File: src/rtl/adder.sv
`default_nettype none
// +----------------------------------------------------------------------------+
// | Module      : adder                                                        |
// | Description : Unsigned WIDTH-bit adder with carry-in/carry-out. Carries   |
// |               are looked ahead inside GROUP-bit groups and rippled between |
// |               groups. Combinational sum/cout/ovf plus a registered copy.  |
// | Revision    : 1.0  initial release                                         |
// +----------------------------------------------------------------------------+
module adder #(
  parameter int WIDTH = 4,
  parameter int GROUP = 4
) (
  input  logic             clk,
  input  logic             rst,
  input  logic [WIDTH-1:0] in1,
  input  logic [WIDTH-1:0] in2,
  input  logic             cin,
  output logic [WIDTH-1:0] sum,
  output logic             cout,
  output logic             ovf,
  output logic [WIDTH-1:0] sum_q,
  output logic             cout_q,
  output logic             ovf_q
);

  // Number of lookahead groups; the last one may hold fewer than GROUP bits.
  localparam int c_ngrp = (WIDTH + GROUP - 1) / GROUP;

  logic [WIDTH-1:0]  w_g;   // per-bit generate
  logic [WIDTH-1:0]  w_p;   // per-bit propagate
  logic [WIDTH-1:0]  w_c;   // carry into each bit position
  logic [c_ngrp-1:0] w_gg;  // group generate
  logic [c_ngrp-1:0] w_gp;  // group propagate
  logic [c_ngrp:0]   w_cg;  // carry into each group; last entry is cout

  assign w_g = in1 & in2;
  assign w_p = in1 ^ in2;

  for (genvar gi = 0; gi < c_ngrp; gi++) begin : g_grp
    localparam int c_lo = gi * GROUP;
    localparam int c_n  = ((c_lo + GROUP) > WIDTH) ? (WIDTH - c_lo) : GROUP;

    // Entry k holds the generate/propagate prefix of the group's lowest k bits;
    // entry c_n therefore is the whole-group generate/propagate.
    for (genvar k = 0; k <= c_n; k++) begin : g_pref
      logic w_gen;
      logic w_prop;

      // Prefix generate/propagate over bits c_lo .. c_lo+k-1, independent of any carry
      always_comb begin
        w_gen  = 1'b0;
        w_prop = 1'b1;
        for (int j = 0; j < k; j++) begin
          w_gen  = w_g[c_lo+j] | (w_p[c_lo+j] & w_gen);
          w_prop = w_prop & w_p[c_lo+j];
        end
      end

      if (k < c_n) begin : g_bitc
        // Each bit's carry is taken straight from the group carry-in.
        assign w_c[c_lo+k] = w_gen | (w_prop & w_cg[gi]);
      end else begin : g_grpgp
        assign w_gg[gi] = w_gen;
        assign w_gp[gi] = w_prop;
      end
    end
  end

  // Group carries ripple from cin through each group's generate/propagate
  always_comb begin
    w_cg[0] = cin;
    for (int gi = 0; gi < c_ngrp; gi++) begin
      w_cg[gi+1] = w_gg[gi] | (w_gp[gi] & w_cg[gi]);
    end
  end

  assign sum  = w_p ^ w_c;
  assign cout = w_cg[c_ngrp];
  // Signed overflow: carry into the MSB disagrees with carry out of it.
  assign ovf  = w_c[WIDTH-1] ^ w_cg[c_ngrp];

  logic [WIDTH-1:0] r_sum_q;
  logic             r_cout_q;
  logic             r_ovf_q;

  // One-cycle registered copy of the combinational result, cleared asynchronously
  always_ff @(posedge clk or posedge rst) begin
    if (rst) begin
      r_sum_q  <= '0;
      r_cout_q <= 1'b0;
      r_ovf_q  <= 1'b0;
    end else begin
      r_sum_q  <= sum;
      r_cout_q <= cout;
      r_ovf_q  <= ovf;
    end
  end

  assign sum_q  = r_sum_q;
  assign cout_q = r_cout_q;
  assign ovf_q  = r_ovf_q;

endmodule
`default_nettype wire

File: config.mk
export PLATFORM = ihp-sg13g2
export DESIGN_NAME = adder
export DESIGN_NICKNAME = d
export VERILOG_FILES = /design/src/rtl/adder.sv
export SDC_FILE = /design/constraint.sdc
export NUM_CORES = 1
export LEC_CHECK = 0
export BUFFER_PORTS_ARGS = -buffer_cell sg13g2_buf_4
export CAP_MARGIN = 15
export CORE_AREA = 18 18 81 84
export CTS_CLUSTER_DIAMETER = 80
export DETAILED_ROUTE_END_ITERATION = 16
export DIE_AREA = 0 0 99 102
export GPL_ROUTABILITY_DRIVEN = 0
export GPL_TIMING_DRIVEN = 0
export SYNTH_ARGS = -nofsm -noshare
export SYNTH_HDL_FRONTEND = slang
export SYNTH_SLANG_ARGS = --single-unit
export TNS_END_PERCENT = 30
File: constraint.sdc
create_clock -name clk -period 1.4 [get_ports clk]
set_input_delay 0.28 -clock clk [delete_from_list [all_inputs] [get_ports clk]]
set_output_delay 0.28 -clock clk [all_outputs]
set_load 0.02 [all_outputs]
==> results of run 1 <==
[sequential cells by signal, summed over array words and instances, names as in the netlist]
signal	count
cout_q	1
sum_q	4
ovf_q	1
[per-layer routing]
layer   share of wire [%]  track usage [%]
Metal5                  0                0
Metal3                 40             3.01
Metal2                 60             5.69
Metal4                  0                0
[kinds of logic (layout without fill, tap and decap cells)]
kind of cell	Yosys count	after routing	share of synthesized area (%)
and+or+nand+nor	10	10	15.4
DFF	6	6	48.1
muxes	1	1	2.97
AOI/OAI and AO/OA	9	9	13.6
xor gates and xnor gates	8	8	19.0
buffers and inverters	1	28	0.890
[power groups by stage]
stage	combinational (mW)	sequential (mW)	clock, mW
6_report	0.164	0.267	0.0757
3_3_place_gp	0.162	0.269	0
3_5_place_dp	0.163	0.269	0
5_1_grt	0.176	0.269	0.0880
2_1_floorplan	0.0527	0.284	0
4_1_cts	0.165	0.267	0.0776
[cell usage in the layout (no fill, tap or decap), drive strengths merged]
master,count
nand2,2
and2,1
xnor2,6
inv,1
nor3,2
buf,27
dfrbpq,6
xor2,2
mux2,1
a21oi,5
nor4,2
a22oi,1
nor2,2
nor2b,1
o21ai,3
[final cells by class]
type | instances | area share, %
multi-input cells | 28 | 32.8
repair buffers | 24 | 34.1
flip-flops and latches | 6 | 29.8
clock buffers | 3 | 2.76
inverters | 1 | 0.552
[worst paths after layout]
kind | from | endpoint | slack, ns | depth (start not counted)
max in group asynchronous | rst | sum_q[1] | 0.93 | 2
min in group asynchronous | rst | ovf_q | 0.45 | 2
worst max-delay path | in2[0] | ovf | 0.06 | 7
worst min-delay path | in1[0] | sum_q[0] | 0.33 | 2
[through the flow]
stage                     hold slack [ns]  utilization [%]  setup TNS (ns)  total power, mW
after floorplan                     0.472                -               0            0.337
after global placement              0.480             23.2               0            0.430
after detailed placement            0.482             23.2         -0.0280            0.432
after CTS                           0.332             24.2               0            0.510
after global routing                0.327             24.6         -0.0109            0.533
final                               0.326             24.6               0            0.507
[timing repair]
action / CTS / global route
endpoints found under the setup margin: 1 / 4
setup buffers: 1 / 1
gates resized for setup: 1 / 1
pin swaps: 1 / 1
gates cloned: 0 / 0
==> results.txt, run 1 <==
The run finished with clean final reports. The finished cells cover 985 sq um. The share of total power dissipated in the clock network is 14.9%. Relative to the synthesized area, the layout overhead comes to 61.1%. For the data arrival at the endpoint of the critical path, the log shows 1.06 ns.

The floorplan has 17 rows. Summing all multi-input logic gate instances after layout gives 323 sq um. The largest stage delay on the critical path is 0.20 ns. The number of global-route vias before repair came out at 335. The critical path buffer and inverter count works out to 3.

The routed design uses 591 microns of Metal3 wire. Once detailed placement completed, the half-perimeter wirelength came to 1250 microns. The number of distinct standard cells referenced by the synthesized netlist is 15, and the final critical-path required period is 1.34 ns. The most instantiated flip-flop cell in the synthesis netlist was sg13g2_dfrbpq_1.

The clock transition at the registers of the reported paths works out to 0.03 ns. The logs give 0 for the initial antenna violation count and 46 for the synthesized netlist net count. For this configuration, the core starts out at a cell density of 15.2%.

The capturing element type of the critical path is a primary output. Headroom to the max-slew limit came out at 94.2%. Buffers placed on the I/O ports in this run total 22. On the critical path, the stage with the largest delay is an instance of sg13g2_mux2_1. The cell area that synthesis handed to floorplanning was 611 sq um. In this run the worst path has a maximum fanout of 4. The path class of the tightest hold or removal check is primary input to flip-flop. The synthesis-stage register bit count was 6.

Internal power comes to 0.388 mW. The count of pins over their slew limit was 0. The net switching power figure was 0.118 mW. The design received a total of 0 well taps at floorplan. Layout net count: 75. The kind of start point of the critical path was a primary input.

For this design the ratio of total power to cell area is 514 nW/um^2. Data on the critical path is required at its endpoint by 1.12 ns. Of the synthesized area, sequential elements account for 48.1%. Net switching fraction of the power: 23.3%. The most numerous cell type found on the critical path is sg13g2_buf_4.

For this design, the CTS-stage hold fixing added 0 buffers. Fill cells in the final layout number 276. The hold violation total from the final report was 0. The run gives 0 as the global-route congestion overflow total. The library cell occupying the most area in the post-synthesis netlist was sg13g2_dfrbpq_1.

The setup slack after layout was 0.0584 ns; the count of placed standard cells in the final layout, fillers left out was 62. The violation count after the first detailed-route iteration came out at 11. Yosys attributes the largest share of cell area to sg13g2_dfrbpq_1, sg13g2_xnor2_1, sg13g2_a21oi_1, sg13g2_xor2_1, sg13g2_o21ai_1. The analysis attributes to cell leakage a power of 196 nW. The kind of cell with the highest combined delay along the critical path is buffers and inverters. The tools report the register area as 294 sq um. The number of warnings reported in the yosys synthesis log was 1; the highest clock rate was 0.745 GHz.

The via density per instance works out to 5.15. The run gives 0 as the detailed-route DRC error count. The tree built by TritonCTS fans out to 6 sinks. The startpoint-to-endpoint class of the critical path was primary input to primary output. In this run the remaining antenna-violating nets after routing total 0. The first global-routing pass estimated 2180 microns of wire. The tools report the H-tree depth as 1. TritonCTS built the clock tree. Wire segments on Metal4 add up to 0 microns in the final route.

Pin placement for this block handled 23 I/O pins. Counting every instance in the synthesized netlist gives 35. The run gives 0 as the total inserted antenna cells. For the total wirelength of the detailed-routed design, the log shows 1480 microns.

The total routing usage reported by global routing came out at 2.11%. The floorplan step defined a core boundary enclosing 4010 sq um. Once placement completed, the tool counted placed cells totaling 57.

Deepest clock path buffer count: 2. The mean post-synth cell area is 17.5 sq um, and the floorplan die area is 10100 sq um. Max-cap violations in this run came to 0.

The maximum number of pins on one net before global-route repair was 8; the number of buffers created by CTS was 3. In this run the cell area measured after placement is 931 sq um. From left edge to right edge, the die measures 99 microns.

For the number of max-fanout violations in the final report, the log shows 0. The proportion of power drawn by combinational gates was 32.4%; the share of layout cells above drive strength 1 was 46.8%. The commonest cells after synthesis are sg13g2_dfrbpq_1, sg13g2_xnor2_1, sg13g2_a21oi_1. The buffer cell driving the clock tree root was sg13g2_buf_2.

The worst path uses 95.8% of the clock period. At the pin with the least slew margin, the transition time is 0.146 ns. Setup violations remaining at the end of the flow were counted as 0. Sequential cells account for 52.7% of the total power. The tools report the routed length on Metal2 as 889 microns.

The via total after detailed routing was 319; the area share of the largest cell type after synthesis was 48.1%. Across the VDD grid, the largest voltage drop is 1.46 mV. Walking the worst path, the cells encountered are buf_4 > o21ai_1 > buf_2 > a21oi_2 > nor3_2 > mux2_1 > buf_4. After detailed routing, the average wire length per cell comes to 23.9 microns. The worst slack at placement is -0.0280 ns, and the height of the die is 102 microns. Number of detailed-routing iterations run before antenna repair: 3.
Power figures use the tool's default switching activity.
==> inputs of run 2 (changes only) <==
SETUP_SLACK_MARGIN = 0.1   (was unset)
==> run 2 against run 1 <==
  * Setup slack better by 0.015 ns
  * Die area stayed put
  * Combinational power is 5% higher
  * Flip-flop and latch count stayed put
  * Highest routed layer is now Metal4
  * Core utilization is 1.5 points higher
==> results.txt, run 2 (synthesized netlist as in run 1, its figures left out) <==
The flow ran to the end, and the final reports show no timing, DRC or antenna violations. The tools report the design area as 1050 sq um (+6.3%). The worst min-delay path category is primary input to flip-flop. The slowest stage of the critical path belongs to the cell sg13g2_mux2_1.

The violation count after the first detailed-route iteration came out at 12 (+1). The critical path goes through buf_16 > o21ai_1 > buf_2 > a21oi_2 > nor3_2 > mux2_1 > buf_4. The tools report the area of the multi-input gates as 323 sq um (unchanged). Count of pins over their slew limit: 0 (unchanged). Largest stage delay on the critical path: 0.20 ns (about the same). The I/O pin count was 23 (unchanged); the via density per instance was 5.06 (-1.6%). The layout overhead on the synthesized area came out at 71.2%. The number of I/O port buffers works out to 22 (unchanged). The transition at the pin with the smallest max-transition slack came out at 0.146 ns (+0.0000141 ns).

TritonCTS built the clock tree. The starting density of the core is 15.2% (unchanged). Setup repair after global routing could not meet its margin everywhere.

The layout filler cell count was 274 (-0.72%); the number of placement rows was 17 (unchanged). The total half-perimeter wirelength after legalization and detailed placement came out at 1250 microns (unchanged). The hold violation total from the final report is 0 (unchanged). For the number of instances in the placed design, the log shows 57 (unchanged). The global-route wire length before repair was 2310 microns (+6.0%); the global-route congestion overflow total was 0 (unchanged). The static power due to leakage was 194 nW (-1.3%); the critical path data required time was 1.12 ns (about the same).

The share of layout cells above drive strength 1 was 44.6% (-2.2 points); the number of buffers created by CTS was 3 (unchanged). The library cell used most frequently in the layout, excluding fill and tap cells, is sg13g2_buf_4. The critical path launch point was in2[0].

The logs give 10100 sq um (unchanged) for the floorplan die area and 0 (unchanged) for the initial antenna violation count. The total inserted antenna cells was 0 (unchanged); the number of max-fanout violations in the final report was 0 (unchanged). The layout net count was 78 (+4.0%); the total routing usage reported by global routing was 2.21% (+0.10 points). The clock transition at the registers of the reported paths came out at 0.03 ns (about the same).

The count of endpoints failing setup in the final report was 0 (unchanged). Following the worst setup path forward leads to its endpoint at ovf. By startpoint and endpoint, the worst setup path is classified as primary input to primary output. Worst max-slew margin expressed relative to the limit: 94.2% (about the same).

The top cell types in the final layout, fill and taps aside, are sg13g2_buf_4, sg13g2_xnor2_1, sg13g2_dfrbpq_1. The logs give 1.05 ns (about the same) for the data arrival at the endpoint of the critical path and 1520 microns (+2.4%) for the total wirelength of the detailed-routed design. The number of global-route vias before repair was 347 (+3.6%).

The width of the die is 99 microns (unchanged). For the area of the core, the log shows 4010 sq um (unchanged). The run gives 0 (unchanged) as the detailed-route DRC error count. The overall power is 0.515 mW (+1.6%), and the average detailed-routed wire length per instance is 23.3 microns (-2.3%).

Share of the clock period used by the worst path after layout: 94.7% (-1.1 points). The number of antenna-violating nets in the routed design was 0 (unchanged); the count of placed standard cells in the final layout, fillers left out was 65 (+4.8%). Final critical-path required period: 1.33 ns (-0.0151 ns).

The power density over cell area works out to 492 nW/um^2 (-4.4%). The number of flip-flops in the largest register came out at 4 (unchanged). The tools report the TritonCTS sink count as 6 (unchanged). The run gives 0 ns (unchanged) as the setup total negative slack. STA classifies the critical path endpoint as a primary output. The tools report the post-placement cell area as 931 sq um (unchanged).

For the number of detailed-routing iterations run before antenna repair, the log shows 4 (+1). The peak supply drop came out at 1.32 mV (-9.4%). STA classifies the critical path startpoint as a primary input. The maximum number of pins on one net before global-route repair is 8 (unchanged), and the deepest clock path buffer count is 2 (unchanged).

The run gives 1 (unchanged) as the H-tree depth. The height of the die is 102 microns (unchanged). The tree is rooted in a sg13g2_buf_2.

The biggest fanout along the worst timing path works out to 4 (unchanged). The worst hold slack after final layout is 0.325 ns (-0.000745 ns). The via total after detailed routing came out at 329 (+3.1%).

The run gives 0 (unchanged) as the max-capacitance violation count. The number of tap cells inserted is 0 (unchanged), and the register area is 294 sq um (unchanged). The tools report the hold-fix buffer count after cts as 0 (unchanged).

The run gives 0.754 GHz (+1.1%) as the highest clock rate.
[run 2: area by class of cell]
class / count / area share, %
clock buffers: 3 / 2.60
inverters: 1 / 0.520
multi-input cells: 28 / 30.8
flip-flops and latches: 6 / 28.1
repair buffers: 27 / 38.0
[run 2: what timing repair did]
action,CTS,global route
resized for setup,2,3
hold endpoints to repair,0,0
endpoints found under the setup margin,3,5
setup buffers,3,2
pin swaps,4,3
[run 2: per-layer routing]
metal | up-vias | GRT usage (%) | wire length [microns]
Metal5 | - | 0 | 0
Metal1 | 190 | - | -
Metal3 | 4 | 3.08 | 608
Metal2 | 135 | 6.06 | 884
Metal4 | 0 | 0 | 23
[run 2: through the flow]
stage | worst slack (ns) | util, %
after floorplan | 0.183 | -
after global placement | 0.000729 | 23.2
after detailed placement | -0.0280 | 23.2
after CTS | 0.0269 | 24.7
after global routing | 0.000254 | 26.1
final | 0.0735 | 26.1
[run 2: worst min-delay path by stage]
stage	from	to	slack [ns]	cells past startpoint
after global routing	in1[0]	sum_q[0]	0.33	2
after floorplan	cout_q	cout_q	0.47	0
after detailed placement	in1[0]	sum_q[0]	0.48	2
after CTS	in1[0]	sum_q[0]	0.33	2
after global placement	in1[0]	sum_q[0]	0.48	2
final	in1[0]	sum_q[0]	0.33	2
[run 2: power breakdown]
group | switching [mW] | internal (mW)
logic | 0.0803 | 0.0919
clock network | 0.0336 | 0.0419
registers | 0.00485 | 0.262
[run 2: critical path, delay by kind of cell]
family	cells	cell delay, ns
AO/OA/AOI/OAI	2	0.17
buffers and inverters	3	0.26
multiplexers	1	0.20
AND/OR/NAND/NOR	1	0.13
==> inputs of run 3 (changes only) <==
ABC_AREA = 1   (was unset)
==> run 3 against run 2 <==
  * Combinational power shrank 9%
  * Final area shrank 8.0%
  * Setup slack gained 0.086 ns
  * Final cell count shrank 7.7%
  * Maximum frequency grew 6.9%
  * First-iteration DRC count grew 17%
  * Global-route usage shrank 0.29 points
  * Clock power shrank 2%
  * Critical path type unchanged
  * Via count shrank 19%
  * Hold slack gained 0.022 ns
  * Synthesized area shrank 10%
  * Sequential power is essentially flat
==> results.txt, run 3 <==
The number of gates on the worst path with buffers counted was 8 (+1); the share of layout cells above drive strength 1 was 55.0% (+10 points). The logs give 0.159 ns (+0.0859 ns) for the setup slack after layout and 17 (unchanged) for the number of placement rows. The slowest cell on the critical path is sg13g2_buf_4. The initial antenna violation count is 0 (unchanged). Kind of cell adding the most delay to the critical path: simple AND/OR/NAND/NOR gates.

The max-capacitance violation count was 0 (unchanged). The synthesis-stage register bit count was 6 (unchanged); the width of the die was 99 microns (unchanged). The run gives 550 sq um (-10%) as the total standard cell area after synthesis. The hold violation total from the final report came out at 0 (unchanged). The logs give 14 (-1) for the number of distinct standard cells referenced by the synthesized netlist and 24.0% (-2.1 points) for the utilization after layout.

The worst min-delay path category is primary input to flip-flop. The number of global-route vias before repair came out at 307 (-12%). The library cell occupying the most area in the post-synthesis netlist was sg13g2_dfrbpq_1. Number of I/O port buffers: 22 (unchanged). The tools report the kind of start point of the critical path as a primary input.

The height of the die is 102 microns (unchanged), and the portion of netlist area occupied by mux cells is 0% (-3.0 points). The logs give 10100 sq um (unchanged) for the floorplan die area and 0 (unchanged) for the count of endpoints failing setup in the final report. The logs give 3 (unchanged) for the number of buffers created by CTS and 0 (unchanged) for the number of antenna-violating nets in the routed design. Global-route congestion overflow total: 0 (unchanged). For the violation count after the first detailed-route iteration, the log shows 14 (+2). The static power due to leakage is 197 nW (+1.4%).

Power density over cell area: 516 nW/um^2 (+4.9%). The tools report the I/O pin count as 23 (unchanged). The critical path goes through buf_16 > nor2_2 > o21ai_1 > nand2_2 > nand3_1 > nand2_2 > xnor2_1 > buf_4. The tools report the number of max-fanout violations in the final report as 0 (unchanged). Leaving out fill and tap cells, the most frequent cells in the layout are sg13g2_buf_4, sg13g2_nand2_1, sg13g2_dfrbpq_1. For the number of tap cells inserted, the log shows 0 (unchanged). Maximum number of pins on one net before global-route repair: 7 (-1).

Setup repair after global routing could not meet its margin everywhere. The worst slack at placement is 0.127 ns (+0.155 ns). For the design area, the log shows 963 sq um (-8.0%). Critical path data required time: 1.12 ns (about the same). Ranked by instance count, the synthesized netlist is headed by sg13g2_dfrbpq_1, sg13g2_nand2_1, sg13g2_nor2_1. The clock transition at the registers of the reported paths is 0.03 ns (about the same).

The logs give 267 (-19%) for the via total after detailed routing and 6 (unchanged) for the TritonCTS sink count. Worst max-slew margin expressed relative to the limit: 94.2% (about the same). The average detailed-routed wire length per instance is 20.9 microns (-10%), and the layout net count is 73 (-6.4%). The most common library cell in the layout ignoring fill and taps is sg13g2_buf_4. The number of flip-flops in the largest register works out to 4 (unchanged). The cell occurring most often along the worst timing path is sg13g2_nand2_2. The buffer cell driving the clock tree root is sg13g2_buf_2. The post-placement cell area came out at 869 sq um (-6.6%). The worst hold slack after final layout came out at 0.347 ns (+0.0224 ns). Number of detailed-routing iterations run before antenna repair: 4 (unchanged). The logs give 1910 microns (-17%) for the global-route wire length before repair and 2.23 mV (+69%) for the peak supply drop.

The setup total negative slack is 0 ns (unchanged), and the total routing usage reported by global routing is 1.92% (-0.29 points). The largest stage delay on the critical path was 0.13 ns (-0.07 ns). The most critical setup path has its startpoint at in2[0].

The number of warnings reported in the yosys synthesis log is 1 (unchanged), and the area share of the largest cell type after synthesis is 53.5% (+5.4 points). The H-tree depth was 1 (unchanged); the via density per instance was 4.45 (-12%). The count of pins over their slew limit came out at 0 (unchanged). The total inserted antenna cells is 0 (unchanged), and the final critical-path required period is 1.24 ns (-0.0859 ns). The simple-gate share of the synthesized area was 25.7% (+10 points).

After synthesis, the largest family of logic cells by area is simple AND/OR/NAND/NOR gates. STA classifies the critical path endpoint as a primary output. The detailed-route DRC error count is 0 (unchanged).

The mean post-synth cell area works out to 16.2 sq um (-7.4%). The layout overhead on the synthesized area was 75.2%. For the total wirelength of the detailed-routed design, the log shows 1260 microns (-17%).

The tools report the highest clock rate as 0.806 GHz (+6.9%). The starting density of the core is 13.7% (-1.5 points), and the synthesized netlist net count is 45 (-2.2%). The area of the core came out at 4010 sq um (unchanged). The tools report the data arrival at the endpoint of the critical path as 0.96 ns (-0.09 ns). The capturing element of the worst setup path is sum[3].

Sorting the synthesized cells by area gives the leading types as sg13g2_dfrbpq_1, sg13g2_nand2_1, sg13g2_xnor2_1, sg13g2_nor2_1, sg13g2_xor2_1. The synthesized-area fraction occupied by ao, oa, aoi and oai cells is 3.30% (-10 points), and the total half-perimeter wirelength after legalization and detailed placement is 1140 microns (-9.0%). The tools report the deepest clock path buffer count as 2 (unchanged).

The synthesized instance count is 34 (-2.9%), and the biggest fanout along the worst timing path is 2 (-2). The critical path buffer and inverter count works out to 2 (-1). The transition at the pin with the smallest max-transition slack is 0.145 ns (-0.000470 ns).

The register area share after synthesis came out at 53.5% (+5.4 points). The flow ran to the end, and the final reports show no timing, DRC or antenna violations. TritonCTS built the clock tree.

The share of the clock period used by the worst path after layout is 88.6% (-6.1 points). The hold-fix buffer count after cts is 0 (unchanged). For this run, the leading register cell type out of synthesis is sg13g2_dfrbpq_1. The post-synthesis share of cell area spent on xor and xnor gates is 13.2% (-5.8 points).

The worst setup path is of the primary input to primary output kind.
## run 3: changes by cell type in the layout (fill, tap and decap cells not counted), moves of 2 or more
cell and change:
sg13g2_nand2_2 +2, sg13g2_o21ai_1 -2, sg13g2_inv_1 +2, sg13g2_nor2_2 +3
sg13g2_nand2_1 +4, sg13g2_buf_1 -3, sg13g2_xnor2_1 -3, sg13g2_nor4_1 -2
sg13g2_a21oi_1 -3
## run 3: what timing repair did
action	4_1_cts	5_1_grt
gates resized for setup	0	8
setup endpoints to repair	0	3
setup buffers	0	1
## run 3: kinds of logic (layout without fill, tap and decap cells)
kind of cell,count (synthesis),in the layout
AO/OA/AOI/OAI,2,2
buffers and inverters,4,30
flip-flops,6,6
XOR/XNOR,5,5
AND/OR/NAND/NOR,17,17
## run 3: worst min path at each step
stage | startpoint | endpoint | slack, ns | cells past startpoint
final | cin | sum_q[0] | 0.35 | 3
after global routing | cin | sum_q[0] | 0.35 | 3
after CTS | cin | sum_q[0] | 0.36 | 3
after detailed placement | cin | sum_q[0] | 0.51 | 3
after global placement | cin | sum_q[0] | 0.51 | 3
after floorplan | cout_q | cout_q | 0.47 | 0
## run 3: final cells by class
class,instances,area [sq um]
clock buffers,3,27.2
fillers,290,3050
inverters,4,27.2
multi-input cells,24,249
flip-flops and latches,6,294
repair buffers,23,367
## run 3: metrics by stage
step,power [mW],std cells
floorplan,0.329,34
global placement,0.417,56
detailed placement,0.417,56
CTS,0.493,59
global route,0.522,60
finish,0.497,60
## run 3: routing by layer
metal	GRT usage, %	vias to the layer above	wire (microns)
Metal5	0	-	0
Metal4	0	0	0
Metal3	3.27	0	626
Metal2	4.51	108	629
Metal1	-	159	-
## run 3: power by group
part / internal [mW] / switching [mW]
Sequential: 0.260 / 0.00494
Clock: 0.0419 / 0.0323
Combinational: 0.0837 / 0.0735
Total: 0.386 / 0.111
